`config.mk`:
```
export PLATFORM = ihp-sg13g2
export DESIGN_NAME = anti_theft_fsm_multi
export DESIGN_NICKNAME = d
export VERILOG_FILES = /design/src/rtl/anti_theft_pkg.sv /design/src/rtl/at_tick_timer.sv /design/src/rtl/anti_theft_fsm_multi.sv
export SDC_FILE = /design/constraint.sdc
export NUM_CORES = 1
export LEC_CHECK = 0
export BUFFER_PORTS_ARGS = -buffer_cell sg13g2_buf_4
export CORE_MARGIN = 35
export CORE_UTILIZATION = 51
export CTS_BUF_LIST = sg13g2_buf_8 sg13g2_buf_16
export CTS_CLUSTER_DIAMETER = 50
export DETAILED_ROUTE_END_ITERATION = 6
export PLACE_DENSITY = 0.71
export SETUP_SLACK_MARGIN = 0.3
export SYNTH_ARGS = -nofsm -noshare
export SYNTH_HDL_FRONTEND = slang
export SYNTH_SLANG_ARGS = --single-unit
```
`constraint.sdc`:
```
create_clock -name clk -period 3.7 [get_ports clk]
set_input_delay 0.74 -clock clk [delete_from_list [all_inputs] [get_ports clk]]
set_output_delay 0.74 -clock clk [all_outputs]
set_load 0.1 [all_outputs]
```
`src/rtl/anti_theft_pkg.sv`:
```
// Shared types for the anti-theft controller.
// State codes and timer interval-select codes.
package anti_theft_pkg;

    typedef enum logic [2:0] {
        ARMED_IDLE        = 3'd0,
        TRIG_COUNTDOWN    = 3'd1,
        SOUND_ALARM       = 3'd2,
        DISARMED          = 3'd3,
        WAIT_DRIVER_OPEN  = 3'd4,
        WAIT_DRIVER_CLOSE = 3'd5,
        ARM_DELAY         = 3'd6,
        LOCKOUT           = 3'd7
    } state_e;

    typedef enum logic [1:0] {
        IV_ARM    = 2'd0,
        IV_DRIVER = 2'd1,
        IV_PASS   = 2'd2,
        IV_ALARM  = 2'd3
    } ival_e;

endpackage

```
`src/rtl/at_tick_timer.sv`:
```
// Tick prescaler plus loadable tick down-counter.
// expired is high on the tick that finishes the interval.
module at_tick_timer #(
    parameter int TICK_DIV = 4,
    parameter int CNT_W    = 8
) (
    input  logic             clk,
    input  logic             reset_n,
    input  logic             load_i,
    input  logic [CNT_W-1:0] load_val_i,
    output logic             tick_o,
    output logic             expired_o
);

    localparam int PW = $clog2(TICK_DIV);
    localparam logic [PW-1:0] PMAX = PW'(TICK_DIV - 1);

    logic [PW-1:0]    pre_q;
    logic [CNT_W-1:0] cnt_q;

    assign tick_o    = (pre_q == PMAX);
    assign expired_o = tick_o && (cnt_q == CNT_W'(1));

    // Prescaler free-runs; a load realigns it and sets the interval.
    always_ff @(posedge clk or negedge reset_n) begin
        if (!reset_n) begin
            pre_q <= '0;
            cnt_q <= '0;
        end else if (load_i) begin
            pre_q <= '0;
            cnt_q <= load_val_i;
        end else begin
            pre_q <= tick_o ? '0 : pre_q + 1'b1;
            if (tick_o && cnt_q != '0)
                cnt_q <= cnt_q - 1'b1;
        end
    end

endmodule

```
`src/rtl/anti_theft_fsm_multi.sv`:
```
// Vehicle anti-theft controller: arming, entry delay,
// alarm with re-trigger counting and lockout.
module anti_theft_fsm_multi
    import anti_theft_pkg::*;
#(
    parameter int N_DOORS     = 4,
    parameter int TICK_DIV    = 25_000_000,
    parameter int T_ARM       = 6,
    parameter int T_DRIVER    = 8,
    parameter int T_PASS      = 15,
    parameter int T_ALARM     = 20,
    parameter int MAX_RETRIG  = 3,
    parameter int SIREN_PULSE = 0,
    parameter int CNT_W       = 8
) (
    input  logic                                clk,
    input  logic                                reset_n,
    input  logic                                ignition,
    input  logic [N_DOORS-1:0]                  door,
    output logic                                led,
    output logic                                siren,
    output logic [2:0]                          state_o,
    output logic [N_DOORS-1:0]                  trigger_src,
    output logic [$clog2(MAX_RETRIG+1)-1:0]     alarm_count,
    output logic                                lockout
);

    localparam int AW = $clog2(MAX_RETRIG + 1);
    localparam logic [AW-1:0] MAXC = AW'(MAX_RETRIG);

    state_e             state_q, state_d;
    logic [N_DOORS-1:0] src_q, src_d;
    logic [AW-1:0]      acnt_q, acnt_d, acnt_inc;
    logic               blink_q, siren_q;
    logic               load;
    ival_e              sel;
    logic [CNT_W-1:0]   load_val;
    logic               tick, expired;

    at_tick_timer #(
        .TICK_DIV (TICK_DIV),
        .CNT_W    (CNT_W)
    ) u_timer (
        .clk        (clk),
        .reset_n    (reset_n),
        .load_i     (load),
        .load_val_i (load_val),
        .tick_o     (tick),
        .expired_o  (expired)
    );

    assign acnt_inc = (acnt_q == MAXC) ? acnt_q : acnt_q + 1'b1;

    // Interval lookup for the timer load.
    always_comb begin
        load_val = CNT_W'(T_ARM);
        unique case (sel)
            IV_ARM:    load_val = CNT_W'(T_ARM);
            IV_DRIVER: load_val = CNT_W'(T_DRIVER);
            IV_PASS:   load_val = CNT_W'(T_PASS);
            IV_ALARM:  load_val = CNT_W'(T_ALARM);
            default:   load_val = CNT_W'(T_ARM);
        endcase
    end

    // Next-state decode: ignition first, then expiry, then doors.
    always_comb begin
        state_d = state_q;
        src_d   = src_q;
        acnt_d  = acnt_q;
        load    = 1'b0;
        sel     = IV_ARM;
        unique case (state_q)
            ARMED_IDLE: begin
                if (ignition) begin
                    state_d = DISARMED;
                end else if (|door) begin
                    state_d = TRIG_COUNTDOWN;
                    load    = 1'b1;
                    sel     = door[0] ? IV_DRIVER : IV_PASS;
                    src_d   = door;
                end
            end
            TRIG_COUNTDOWN: begin
                if (ignition) begin
                    state_d = DISARMED;
                end else if (expired) begin
                    state_d = SOUND_ALARM;
                    load    = 1'b1;
                    sel     = IV_ALARM;
                end
            end
            SOUND_ALARM: begin
                if (ignition) begin
                    state_d = DISARMED;
                end else if (expired) begin
                    acnt_d  = acnt_inc;
                    state_d = (acnt_inc == MAXC) ? LOCKOUT : ARMED_IDLE;
                end
            end
            LOCKOUT: begin
                if (ignition)
                    state_d = DISARMED;
            end
            DISARMED: begin
                if (!ignition) begin
                    if (door == '0) begin
                        state_d = ARM_DELAY;
                        load    = 1'b1;
                        sel     = IV_ARM;
                    end else begin
                        state_d = WAIT_DRIVER_OPEN;
                    end
                end
            end
            WAIT_DRIVER_OPEN: begin
                if (ignition)
                    state_d = DISARMED;
                else if (door[0])
                    state_d = WAIT_DRIVER_CLOSE;
            end
            WAIT_DRIVER_CLOSE: begin
                if (ignition) begin
                    state_d = DISARMED;
                end else if (door == '0) begin
                    state_d = ARM_DELAY;
                    load    = 1'b1;
                    sel     = IV_ARM;
                end
            end
            ARM_DELAY: begin
                if (ignition)
                    state_d = DISARMED;
                else if (expired)
                    state_d = ARMED_IDLE;
                else if (|door)
                    state_d = WAIT_DRIVER_CLOSE;
            end
            default: state_d = ARMED_IDLE;
        endcase
        if (state_d == DISARMED) begin
            acnt_d = '0;
            src_d  = '0;
        end
    end

    // State, report registers and the blink/siren flops.
    always_ff @(posedge clk or negedge reset_n) begin
        if (!reset_n) begin
            state_q <= ARMED_IDLE;
            src_q   <= '0;
            acnt_q  <= '0;
            blink_q <= 1'b0;
            siren_q <= 1'b0;
        end else begin
            state_q <= state_d;
            src_q   <= src_d;
            acnt_q  <= acnt_d;
            if (state_d != state_q) begin
                blink_q <= 1'b0;
                siren_q <= 1'b1;
            end else if (tick) begin
                blink_q <= ~blink_q;
                if (SIREN_PULSE != 0)
                    siren_q <= ~siren_q;
            end
        end
    end

    // LED/siren decode from state and the pattern flops.
    always_comb begin
        led = 1'b0;
        unique case (state_q)
            ARMED_IDLE:     led = blink_q;
            TRIG_COUNTDOWN,
            SOUND_ALARM,
            LOCKOUT,
            ARM_DELAY:      led = 1'b1;
            default:        led = 1'b0;
        endcase
    end

    assign siren       = (state_q == SOUND_ALARM) && siren_q;
    assign lockout     = (state_q == LOCKOUT);
    assign state_o     = state_q;
    assign trigger_src = src_q;
    assign alarm_count = acnt_q;

endmodule

```
# After elaboration in Yosys (flattened, before gate mapping)
# Cells that the tools add are included.
dict set report op_classes {
  n_reduce_logical 18
  bitwise 1
  n_mux 48
  add_sub_neg 3
  n_eq_ne 17
}
# op n
set op_table {}
lappend op_table {{two-way mux 25 bit} 2}
lappend op_table {{two-way mux 3 bit} 16}
lappend op_table {{case mux 8 bit (4 select lines)} 1}
lappend op_table {{adder 25 x 1 -> 25 bit, second input constant} 1}
lappend op_table {{equality test 25 bit, second input constant} 1}
lappend op_table {{case mux 3 bit (8 select lines)} 1}
lappend op_table {{two-way mux 2 bit} 11}
lappend op_table {{two-way mux 4 bit} 4}
lappend op_table {{two-way mux 8 bit} 2}
lappend op_table {{equality test 3 bit, second input constant} 4}
lappend op_table {{nonzero test 2 bit} 6}
lappend op_table {{equality test 3 x 2 -> 1 bit, second input constant} 3}
lappend op_table {{equality test 2 bit, second input constant} 4}
lappend op_table {{equality test 8 x 1 -> 1 bit, second input constant} 1}
lappend op_table {{two-way mux 1 bit} 8}
lappend op_table {{nonzero test 8 bit} 1}
lappend op_table {{OR reduction 4 bit} 2}
lappend op_table {{subtractor 8 x 1 -> 8 bit, second input constant} 1}
lappend op_table {{AND reduction 3 bit} 2}
lappend op_table {{logical NOT 4 bit} 1}
lappend op_table {{case mux 2 bit (2 select lines)} 1}
lappend op_table {{equality test 3 x 1 -> 1 bit, second input constant} 1}
lappend op_table {{logical AND 1 bit} 3}
lappend op_table {{logical NOT 3 bit} 1}
lappend op_table {{other kinds (9)} 9}
dict set report totals {
  inputBits 7
  elab_cells 94
  ff_bits 44
}

# Depth between registers and ports, before layout
# Gate-level depths: netlist (run 1).
dict set report depth {
  depth_word 10
  depth_mapped 9
  depth_no_buf 7
}

# By module
# Synthesis (run 1) repeated with hierarchy kept, for this count alone.
dict set report hier_totals {
  hier_cells 309
  area_unflattened_um2 4749.8
}
# mod instances cells_each area_each_um2
set by_module_without_submodules {}
lappend by_module_without_submodules {at_tick_timer 1 196 3229.5}
lappend by_module_without_submodules {anti_theft_fsm_multi 1 113 1520.3}

# Least setup slack after synthesis (run 1)
# Ideal clock, no wire load.
dict set report synth_path {
  kind {flip-flop to output port}
  start {register state_q[0], in the netlist state_o[0]}
  end {output led}
  path_slack_ns 1.524
  path_stages_with_launch 4
  n_path_buf 1
  arrival_time_ns 1.436
  path_cell_list {dfrbpq_1 buf_4 o21ai_1 a22oi_1}
}
dict set report synth_between {
  elab_chain_len 3
  word_cells_on_any_way 7
}
# element line
set synth_lines {}
lappend synth_lines {{from (decl)} anti_theft_fsm_multi.sv:31} ;# state_e state_q, state_d;
lappend synth_lines {{from (signal assigned)} anti_theft_fsm_multi.sv:156} ;# state_q <= state_d;
lappend synth_lines {{equality test 3 bit (tied with other cells)} anti_theft_fsm_multi.sv:173} ;# unique case (state_q)
lappend synth_lines {{OR reduction 4 bit} anti_theft_fsm_multi.sv:173}
lappend synth_lines {{case mux 1 bit (2 select lines) (*)} anti_theft_fsm_multi.sv:173}
lappend synth_lines {{to (decl)} anti_theft_fsm_multi.sv:20} ;# output logic led,
# Mark *: on every way between the ends. The rest lies on a longest branch, timed or not.

# Worst setup path after layout (run 1)
dict set report layout_path {
  start {input door[0]}
  end {register u_timer.cnt_q[3]}
}
dict set report layout_between {
  elab_chain_len 7
  word_cells_on_any_way 18
}
# element line
set layout_lines {}
lappend layout_lines {{from (decl)} anti_theft_fsm_multi.sv:19} ;# input logic [N_DOORS-1:0] door,
lappend layout_lines {{OR reduction 4 bit / two-way mux 2 bit (equally long branches)} {anti_theft_fsm_multi.sv:77, anti_theft_fsm_multi.sv:80}}
lappend layout_lines {{two-way mux 2 bit} anti_theft_fsm_multi.sv:77} ;# end else if (|door) begin
lappend layout_lines {{two-way mux 2 bit} anti_theft_fsm_multi.sv:75} ;# if (ignition) begin
lappend layout_lines {{case mux 2 bit (2 select lines)} anti_theft_fsm_multi.sv:73} ;# unique case (state_q)
lappend layout_lines {{equality test 2 bit (tied with other cells)} anti_theft_fsm_multi.sv:57} ;# unique case (sel)
lappend layout_lines {{case mux 8 bit (4 select lines)} anti_theft_fsm_multi.sv:57}
lappend layout_lines {{two-way mux 8 bit} at_tick_timer.sv:29} ;# end else if (load_i) begin
lappend layout_lines {{to (signal assigned)} at_tick_timer.sv:31} ;# cnt_q <= load_val_i;
lappend layout_lines {{to (signal assigned)} at_tick_timer.sv:35} ;# cnt_q <= cnt_q - 1'b1;
lappend layout_lines {{to (decl)} at_tick_timer.sv:19} ;# logic [CNT_W-1:0] cnt_q;
# Parallel ways exist; a longest one is shown, timed or not. The select of a mux whose other input is x is not followed.
# A chain may end at the register's enable or synchronous reset.

==> results of run 1 <==
## state kept, by name, summed over array words and instances, names as in the netlist
register	flops
u_timer.cnt_q	8
siren_q	1
alarm_count	2
state_o	3
u_timer.pre_q	25
trigger_src	4
blink_q	1
## worst max path at each step
stage	to	slack, ns	depth (start not counted)
floorplan	led	1.52	3
global placement	u_timer.cnt_q[6]$_DFFE_PN0P_	1.58	7
detailed placement	u_timer.pre_q[8]$_DFF_PN0_	1.48	7
CTS	u_timer.pre_q[8]$_DFF_PN0_	1.67	7
global route	u_timer.cnt_q[3]$_DFFE_PN0P_	1.54	8
finish	u_timer.cnt_q[3]$_DFFE_PN0P_	1.66	8
## critical path, cell delays in order
cell	delay [ns]
buf_4	0.06
nor4_1	0.41
nand2b_1	0.24
a21oi_1	0.16
a21o_1	0.21
nor2b_1	0.11
a21o_1	0.10
a22oi_1	0.05
## power groups by stage
| stage | clock network, uW | logic, uW | registers [uW] |
|---|---|---|---|
| floorplan | 0 | 309 | 912 |
| global placement | 0 | 469 | 864 |
| detailed placement | 0 | 474 | 867 |
| CTS | 312 | 476 | 861 |
| global route | 330 | 512 | 870 |
| finish | 307 | 474 | 861 |
## cell families after synthesis
logic type / count (synthesis)
and+or+nand+nor: 141
AOI/OAI and AO/OA: 37
muxes: 3
DFF: 44
xor gates and xnor gates: 29
buffers and inverters: 22
## metrics by stage
step	power (uW)	util, %	instances
after floorplan	1221	-	276
after global placement	1333	55.96	300
after CTS	1649	58.72	313
final	1642	58.72	313
after detailed placement	1341	55.96	300
after global routing	1712	58.72	313
## cell type report
class,count,area (um^2)
fill,472,3505
sequential,44,2156
multi-input combinational,210,2123
timing repair buffer,35,384.7
clock buffer,9,212.3
inverter,11,88.91
clock inverter,4,21.77
## synthesized netlist by cell type (2+ instances only)
library cell,number
buf_1,5
or2_1,2
nor2_1,44
nand2_1,24
xor2_1,16
nor3_1,7
xnor2_1,13
a21oi_1,8
a22oi_1,8
inv_8,2
nand2b_1,6
buf_4,3
nor2b_1,7
buf_2,3
a221oi_1,2
nand4_1,8
nor4_1,4
mux2_1,3
inv_2,2
and4_1,6
o21ai_1,14
nand3_1,13
inv_1,7
nor4_2,2
a21o_1,4
dfrbpq_1,44
and2_1,10
## routing by layer
metal	vias to the layer above	GRT usage [%]	wire length (um)
Metal3	32	6.489	3312
Metal2	903	9.673	4091
Metal4	0	0	145
Metal1	1047	-	-
Metal5	-	0	0
==> flow_summary_export.csv, run 1 <==
group,metric,value,unit
cells_and_area,syn2layout_area_growth,11.44,%
critical_path,reg2regPathDepth,7,
cells_and_area,antennaDiodeCount,0,
critical_path,path_max_fanout,8,
pwr,seq_power_share,52.5,%
logic_synthesis,ys_types,36,
die,io_pins,19,
grt,grt_max_degree,9,
die,nWellTaps,0,
logic_synthesis,yosys.area.top_type,"dfrbpq_1",
logic_synthesis,synth_top_area_share,48.18,%
die,row_count,24,
logic_synthesis,synthCells,276,
pwr,cellLeakagePower,0.2435,uW
pwr,ir_worst_vdd,2.507,mV
drt,wl_per_cell,24.12,um
die,initial_core_util,52.69,%
timing,report.final.slew_viol_count,0,
pwr,p_comb_share,28.9,%
status,status,"finished, final reports clean",
drt,first_pass_iters,5,
critical_path,rr_endpoint,"siren_q$_DFFE_PN0P_",
timing,fin_ws,1.665,ns
timing,fin_hold_ws,0.2903,ns
grt,first_global_vias,2070,
pwr,swShare,29.92,%
die,die_h,163.7,um
drt,viasPerCell,6.332,
drt,vias,1982,
worst_hold_path,hp-class,"reg -> reg",
timing,drv_fanout,0,
critical_path,ff2ff_setup_slack,1.79,ns
grt,grt_pass1_wl,12280,um
die,die_w,163.7,um
timing,rsz0062_at_grt,"no",
logic_synthesis,synthMuxAreaShare,1.217,%
clock_network,cts_setup_buffers,0,
cells_and_area,finalInstanceArea,0.004986,mm^2
timing,setup_viol,0,
clock_network,clk_pin_slew,0.03,ns
logic_synthesis,synthXorXnorAreaFrac,9.409,%
run,maxCapViolCount,0,
clock_network,cts-root-buf,"buf_8",
grt,antenna_found_initial,0,
timing,finalHoldViolCount,0,
logic_synthesis,syn_avg_cell_area,16.21,um^2
clock_network,cts_buffers,9,
pwr,power.switching,491.4,uW
cells_and_area,drive_above_1_share,12.14,%
logic_synthesis,syn_area,0.004474,mm^2
drt,route.detailed.drc,0,
placed_design,place_ws,1.484,ns
critical_path,required,3.75,ns
timing,tns,0,ns
critical_path,worstSetupPathType,"in -> reg",
logic_synthesis,synth_comb_area_leader,"simple AND/OR/NAND/NOR gates",
drt,drtAntennaViolNets,0,
placed_design,placed_area,0.004752,mm^2
critical_path,r2r_start,"u_timer.pre_q[12]$_DFF_PN0_",
clock_network,cts_tree,"built",
clock_network,cts_max_path_buffers,2,
drt,drt_iter0_drc,142,
clock_network,insertion_delay,0.17,ns
pwr,powerDensity,329.4,mW/mm^2
clock_network,holdBufCountCts,0,
logic_synthesis,yosys_warnings,1,
logic_synthesis,synth_compound_area_share,8.510,%
grt,overflow,0,
logic_synthesis,syn-num-nets,283,
cells_and_area,final_cell_mix,"nor2_1 (44), dfrbpq_1 (44), nand2_1 (24)",
logic_synthesis,yosys-top-cells-area,"dfrbpq_1 (48%), nor2_1 (7.1%), xor2_1 (5.2%), xnor2_1 (4.2%), nand2_1 (3.9%)",
worst_hold_path,holdCritStartpoint,"u_timer.cnt_q[7]$_DFFE_PN0P_",
worst_hold_path,min_to,"u_timer.cnt_q[7]$_DFFE_PN0P_",
pwr,clockPowerShare,18.7,%
timing,finClkSkew,0.003230,ns
timing,post-route-min-period,2.035,ns
placed_design,gp_congestion,0.4793,
cells_and_area,fin_nets,318,
timing,tightest_slew,0.4700,ns
drt,drt-total-wl,7550,um
logic_synthesis,synth_seq_cells,44,
logic_synthesis,synth_flop_cell,"dfrbpq_1",
placed_design,dp_hpwl,5886,um
pwr,p_int,1151,uW
worst_hold_path,min_path_cells,2,
logic_synthesis,yosys.area_share.simple,28.31,%
clock_network,htree_levels,3,
die,core,0.008491,mm^2
logic_synthesis,ys_seq_area_share,48.18,%
grt,grt_usage,3.957,%
placed_design,port_buffers,18,
critical_path,critPathLaunch,"door[0]",
timing,fmax,491.3,MHz
timing,finalCritPeriodShare,55.01,%
timing,slew_headroom,81.25,%
clock_network,cts_resized,0,
die,dieArea,0.02679,mm^2
clock_network,clock_sinks,44,
critical_path,cp.arrival,2.08,ns
critical_path,end_kind,"flip-flop",
critical_path,start_kind,"input pin",
(Power assumes the default switching activity.)
==> run 2: changes to the inputs <==
--- a/config.mk
+++ b/config.mk
@@ -5,6 +5,7 @@
 export SDC_FILE = /design/constraint.sdc
 export NUM_CORES = 1
 export LEC_CHECK = 0
+export ABC_AREA = 1
 export BUFFER_PORTS_ARGS = -buffer_cell sg13g2_buf_4
 export CORE_MARGIN = 35
 export CORE_UTILIZATION = 51
==> constraint.sdc (replaced) <==
create_clock -name clk -period 2.09 [get_ports clk]
set_input_delay 0.418 -clock clk [delete_from_list [all_inputs] [get_ports clk]]
set_output_delay 0.418 -clock clk [all_outputs]
set_load 0.1 [all_outputs]
==> run 2 against run 1 <==
Against the previous run:
- critical path type is now reg -> reg
- non-clock buffer count up 12
- register-to-register slack worse by 1.5 ns
- clock power up 75%
- wire length up 3.8%
- highest routed layer unchanged
- flip-flop and latch count unchanged
- die area down 1.3%
- power up 82%
- global-route usage up 0.12 points
==> flow_summary_export.csv, run 2 <==
group,metric,value,unit
logic_synthesis,yosys.area.top_type,"dfrbpq_1",
cells_and_area,layout_commonest_cell,"inv_1",
cells_and_area,largest-register,"u_timer.pre_q",
timing,finalHoldViolCount,0,
logic_synthesis,syn_area,0.004373,mm^2
critical_path,end_kind,"flip-flop",
cells_and_area,fin_util,64.81,%
critical_path,start_kind,"flip-flop",
grt,grt_max_degree,9,
pwr,powerDensity,574.7,mW/mm^2
die,die_h,162.6,um
die,dieArea,0.02644,mm^2
timing,finalCritPeriodShare,85.42,%
critical_path,required,2.15,ns
drt,route.detailed.drc,0,
timing,tns,0,ns
clock_network,cts-root-buf,"buf_8",
clock_network,cts_buffers,9,
placed_design,port_buffers,18,
drt,first_pass_iters,4,
timing,finClkSkew,0.003781,ns
die,initial_core_util,54.57,%
drt,drtAntennaViolNets,0,
grt,use_metal2,9.854,%
placed_design,dp_cells,343,
cells_and_area,nFillCells,424,
pwr,ir_worst_vdd,6.539,mV
drt,vias,2146,
die,die_w,162.6,um
placed_design,dp_hpwl,6051,um
cells_and_area,drive_above_1_share,18.60,%
logic_synthesis,yosys-top-cells-area,"dfrbpq_1 (49%), nor2_1 (8.6%), nor3_1 (7.5%), nand2_1 (7.1%), inv_1 (6.3%)",
timing,slew_headroom,89.75,%
cells_and_area,largest_reg_flops,25,
grt,overflow,0,
grt,metal3_usage,6.752,%
logic_synthesis,syn_avg_cell_area,13.93,um^2
logic_synthesis,synthCells,314,
pwr,total_power,2984,uW
status,status,"finished, final reports clean",
worst_hold_path,hp-class,"reg -> reg",
run,maxCapViolCount,0,
cells_and_area,final_cells,371,
clock_network,clk_pin_slew,0.03,ns
cells_and_area,antennaDiodeCount,0,
logic_synthesis,yosys_warnings,1,
grt,gr-max-usage-layer,"Metal2",
timing,post-route-min-period,1.785,ns
placed_design,gp_congestion,0.4748,
grt,antenna_found_initial,0,
logic_synthesis,synth.most_common_cell,"nor2_1",
timing,fin_hold_ws,0.2673,ns
clock_network,cts_max_path_buffers,2,
critical_path,cp.arrival,1.84,ns
drt,drt-total-wl,7837,um
grt,grtUsagemetal4,0,%
timing,fmax,560.1,MHz
cells_and_area,fin_nets,376,
drt,viasPerCell,5.784,
logic_synthesis,syn-num-nets,321,
pwr,cellLeakagePower,0.2014,uW
timing,tightest_slew,0.2569,ns
logic_synthesis,synth_seq_cells,44,
logic_synthesis,ys_types,24,
clock_network,cts_tree,"built",
drt,drt_iter0_drc,74,
logic_synthesis,synth_flop_cell,"dfrbpq_1",
die,io_pins,19,
die,core,0.008012,mm^2
timing,report.final.slew_viol_count,0,
logic_synthesis,ys_top_cells_by_count,"nor2_1 (52), inv_1 (51), dfrbpq_1 (44)",
clock_network,htree_levels,3,
clock_network,clock_sinks,44,
critical_path,path_max_fanout,4,
timing,rsz0062_at_grt,"yes",
critical_path,worstSetupPathType,"reg -> reg",
clock_network,insertion_delay,0.17,ns
timing,drv_fanout,0,
drt,wl_per_cell,21.12,um
logic_synthesis,ys_seq_area_share,49.30,%
logic_synthesis,synth_top_area_share,49.30,%
grt,grt_pass1_wl,12420,um
timing,setup_viol,0,
grt,grt_usage,4.074,%
cells_and_area,final_cell_mix,"inv_1 (53), nor2_1 (45), nand2_1 (40)",
cells_and_area,syn2layout_area_growth,18.76,%
die,nWellTaps,0,
die,row_count,23,
grt,first_global_vias,2158,
==> run 2: cell count changes in the layout (fill, tap and decap cells not counted), moves of 6 or more <==
cell / previous run / this run
xnor2_1: 13 / 6
nor2_2: 0 / 7
and2_1: 10 / 3
xor2_1: 16 / 0
buf_1: 17 / 27
dfrbpq_2: 0 / 6
and4_1: 6 / 0
nor3_1: 7 / 28
inv_1: 11 / 53
nand2_2: 0 / 7
nand2_1: 24 / 40
nor3_2: 0 / 12
dfrbpq_1: 44 / 38
==> run 2: area by class of cell <==
class | instances | area (um^2) | area share [%]
Sequential cell | 44 | 2166 | 41.72
Multi-Input combinational cell | 214 | 2001 | 38.54
Timing Repair Buffer | 47 | 480.8 | 9.259
Inverter | 53 | 310.3 | 5.975
Clock buffer | 9 | 212.3 | 4.088
Clock inverter | 4 | 21.77 | 0.4193
==> run 2: cell families (layout without fill, tap and decap cells) <==
family / Yosys count / count (layout) / synth area share (%)
xor gates and xnor gates: 6 / 6 / 1.992
and+or+nand+nor: 180 / 180 / 35.23
AOI/OAI and AO/OA: 28 / 28 / 6.056
buffers and inverters: 56 / 113 / 7.428
DFF: 44 / 44 / 49.30
==> run 2: where the power goes <==
part	switching, uW	internal (uW)
registers	115	1400
clock network	214	322
logic	619	310
==> run 2: per-stage QoR <==
stage / setup slack (ns) / instance area, um^2
floorplan: 0.2274 / 4391
global placement: 0.2782 / 4732
detailed placement: 0.1589 / 4732
CTS: 0.3370 / 5002
global route: 0.1636 / 5193
finish: 0.3046 / 5193
==> run 2: what timing repair did <==
action | in CTS | in global routing
setup buffers | 4 | 11
endpoints found under the hold margin | 0 | 0
pin swaps | 3 | 13
resized for setup | 0 | 23
setup endpoints to repair | 6 | 25
hold buffers | 0 | 0
==> run 2: critical path, stage by stage, from the launching register on <==
cell and delay (ns):
dfrbpq_2 0.19, nand2_2 0.07, nor3_2 0.16, nand4_1 0.17, nor3_2 0.17, nand3_1 0.15
nor3_2 0.16, nand3_1 0.18, nor3_2 0.20, nand2_2 0.09, nand2_2 0.03, nor2b_2 0.09
==> run 2: final timing paths <==
path,cells after the start,startpoint,slack [ns],endpoint
setup reg to reg,11,u_timer.pre_q[1]$_DFF_PN0_,0.30,u_timer.pre_q[24]$_DFF_PN0_
hold / removal,1,u_timer.pre_q[0]$_DFF_PN0_,0.27,u_timer.pre_q[0]$_DFF_PN0_
setup / recovery,11,u_timer.pre_q[1]$_DFF_PN0_,0.30,u_timer.pre_q[24]$_DFF_PN0_
hold reg to reg,1,u_timer.pre_q[0]$_DFF_PN0_,0.27,u_timer.pre_q[0]$_DFF_PN0_
min in group asynchronous,1,reset_n,0.44,alarm_count[0]$_DFFE_PN0P_
max in group asynchronous,3,reset_n,1.12,u_timer.pre_q[4]$_DFF_PN0_
==> run 2: layer usage <==
| metal | share of wire [%] | routed length, um |
|---|---|---|
| Metal5 | 0 | 0 |
| Metal4 | 2.6 | 203 |
| Metal3 | 44 | 3449 |
| Metal2 | 53 | 4184 |
==> run 3: changes to the inputs <==
--- a/config.mk
+++ b/config.mk
@@ -6,7 +6,7 @@
 export NUM_CORES = 1
 export LEC_CHECK = 0
 export ABC_AREA = 1
-export BUFFER_PORTS_ARGS = -buffer_cell sg13g2_buf_4
+export BUFFER_PORTS_ARGS = -buffer_cell sg13g2_buf_2
 export CORE_MARGIN = 35
 export CORE_UTILIZATION = 51
 export CTS_BUF_LIST = sg13g2_buf_8 sg13g2_buf_16
==> run 3 against run 2 <==
Against the previous run:
- via count increased by 0.70%
- sequential share of layout area increased by 0.80 points
- sequential power about the same
- register-to-register slack got worse by 0.03 ns
- non-clock buffer count increased by 5
- worst setup slack got worse by 0.031 ns
- combinational power decreased by 2.7%
- critical path type unchanged
- largest cell class unchanged
==> flow_summary_export.csv, run 3 (synthesis gave the netlist of run 2 again) <==
group,metric,value,unit
drt,vias,2161,
die,initial_core_util,54.57,%
die,die_w,162.6,um
critical_path,required,2.15,ns
timing,tightest_slew,0.2407,ns
die,nWellTaps,0,
critical_path,worstSetupPathType,"reg -> reg",
placed_design,port_buffers,18,
grt,grt_pass1_wl,12250,um
timing,finClkSkew,0.001612,ns
drt,viasPerCell,5.747,
cells_and_area,nFillCells,441,
timing,finalHoldViolCount,0,
clock_network,cts-root-buf,"buf_8",
die,row_count,23,
worst_hold_path,hp-class,"reg -> reg",
cells_and_area,drive_above_1_share,17.02,%
cells_and_area,fin_nets,381,
critical_path,path_max_fanout,4,
clock_network,cts_tree,"built",
timing,report.final.slew_viol_count,0,
critical_path,rr_endpoint,"u_timer.pre_q[24]$_DFF_PN0_",
clock_network,clk_pin_slew,0.03,ns
critical_path,reg2regPathDepth,12,
grt,grt_max_degree,9,
critical_path,r2r_start,"u_timer.pre_q[0]$_DFF_PN0_",
cells_and_area,antennaDiodeCount,0,
timing,finalCritPeriodShare,86.91,%
die,die_h,162.6,um
drt,wl_per_cell,20.56,um
grt,grt_usage,3.933,%
drt,route.detailed.drc,0,
critical_path,ff2ff_setup_slack,0.27,ns
cells_and_area,register_area,0.002165,mm^2
timing,post-route-min-period,1.817,ns
worst_hold_path,min_path_cells,1,
timing,setup_viol,0,
grt,antenna_found_initial,0,
die,core,0.008012,mm^2
timing,rsz0062_at_grt,"yes",
critical_path,end_kind,"flip-flop",
pwr,powerDensity,578.3,mW/mm^2
clock_network,cts_buffers,9,
die,dieArea,0.02644,mm^2
die,io_pins,19,
drt,drt_iter0_drc,118,
grt,use_metal2,9.553,%
clock_network,cts_max_path_buffers,2,
cells_and_area,layout_commonest_cell,"inv_1",
cells_and_area,largest_reg_flops,25,
grt,grtUsagemetal4,0,%
pwr,total_power,2944,uW
drt,drt-total-wl,7731,um
status,status,"finished, final reports clean",
worst_hold_path,holdCritStartpoint,"u_timer.pre_q[0]$_DFF_PN0_",
run,maxCapViolCount,0,
grt,first_global_vias,2193,
cells_and_area,syn2layout_area_growth,16.43,%
pwr,ir_worst_vdd,4.515,mV
timing,slew_headroom,90.40,%
drt,drtAntennaViolNets,0,
placed_design,gp_congestion,0.4749,
clock_network,insertion_delay,0.17,ns
placed_design,dp_hpwl,5870,um
drt,first_pass_iters,4,
pwr,cellLeakagePower,0.2021,uW
cells_and_area,multi_input_area,0.001965,mm^2
clock_network,clock_sinks,44,
cells_and_area,largest-register,"u_timer.pre_q",
timing,drv_fanout,0,
timing,tns,0,ns
grt,gr-max-usage-layer,"Metal2",
worst_hold_path,min_to,"u_timer.pre_q[0]$_DFF_PN0_",
grt,metal3_usage,6.486,%
critical_path,start_kind,"flip-flop",
grt,overflow,0,
cells_and_area,final_cell_mix,"inv_1 (53), nor2_1 (50), dfrbpq_1 (39)",
critical_path,cp.arrival,1.87,ns
clock_network,htree_levels,3,
timing,fmax,550.5,MHz
==> run 3: critical path, stage by stage, from the launching register on <==
cell and delay, ns:
dfrbpq_2 0.20, nand2_2 0.07, nor3_2 0.14, nand4_1 0.16
nor3_2 0.17, nand3_1 0.20, nor3_2 0.16, nand3_1 0.12
buf_2 0.12, nor3_2 0.16, nand2_2 0.09, nand2_2 0.03
nor2b_2 0.09
==> run 3: timing repair <==
action,4_1_cts,5_1_grt
pin swaps,2,11
gates cloned,0,0
hold buffers,0,0
setup buffers,3,17
endpoints found under the setup margin,6,16
resized for setup,0,18
==> run 3: power by group <==
| group | switching [uW] | internal (uW) | total (uW) |
|---|---|---|---|
| Clock | 206 | 322 | 528 |
| Combinational | 622 | 282 | 904 |
| Sequential | 110 | 1400 | 1510 |
==> run 3: layer usage <==
| metal | wire, um | part of all wire (%) |
|---|---|---|
| Metal3 | 3327 | 43 |
| Metal4 | 85 | 1.1 |
| Metal5 | 0 | 0 |
| Metal2 | 4318 | 56 |
==> run 3: how the worst max path moves through the flow <==
stage                                        to  depth (start not counted)  slack [ns]                       start
detailed placement  u_timer.pre_q[24]$_DFF_PN0_                         11        0.17  u_timer.pre_q[0]$_DFF_PN0_
global placement    u_timer.pre_q[24]$_DFF_PN0_                         11        0.25  u_timer.pre_q[2]$_DFF_PN0_
CTS                 u_timer.pre_q[24]$_DFF_PN0_                         12        0.33  u_timer.pre_q[2]$_DFF_PN0_
floorplan                                   led                          2        0.23        state_o[1]$_DFF_PN0_
finish              u_timer.pre_q[24]$_DFF_PN0_                         12        0.27  u_timer.pre_q[0]$_DFF_PN0_
global route        u_timer.pre_q[24]$_DFF_PN0_                         12        0.13  u_timer.pre_q[0]$_DFF_PN0_
==> run 3: cell type report <==
type	instances	area share (%)
Timing Repair Buffer	52	8.197
Inverter	53	6.094
Clock buffer	9	4.170
Sequential cell	44	42.52
Clock inverter	4	0.4277
Multi-Input combinational cell	214	38.60
==> run 3: per-stage QoR <==
stage                     utilization [%]  hold WS, ns  std cells  cell area [um^2]  setup slack, ns
after floorplan                         -       0.2590        314              4391           0.2274
after global placement              57.84       0.2707        343              4634           0.2531
after detailed placement            57.84       0.2878        343              4634           0.1652
after CTS                           61.05       0.2969        359              4892           0.3253
after global routing                63.54       0.2895        376              5091           0.1272
final                               63.54       0.2732        376              5091           0.2735
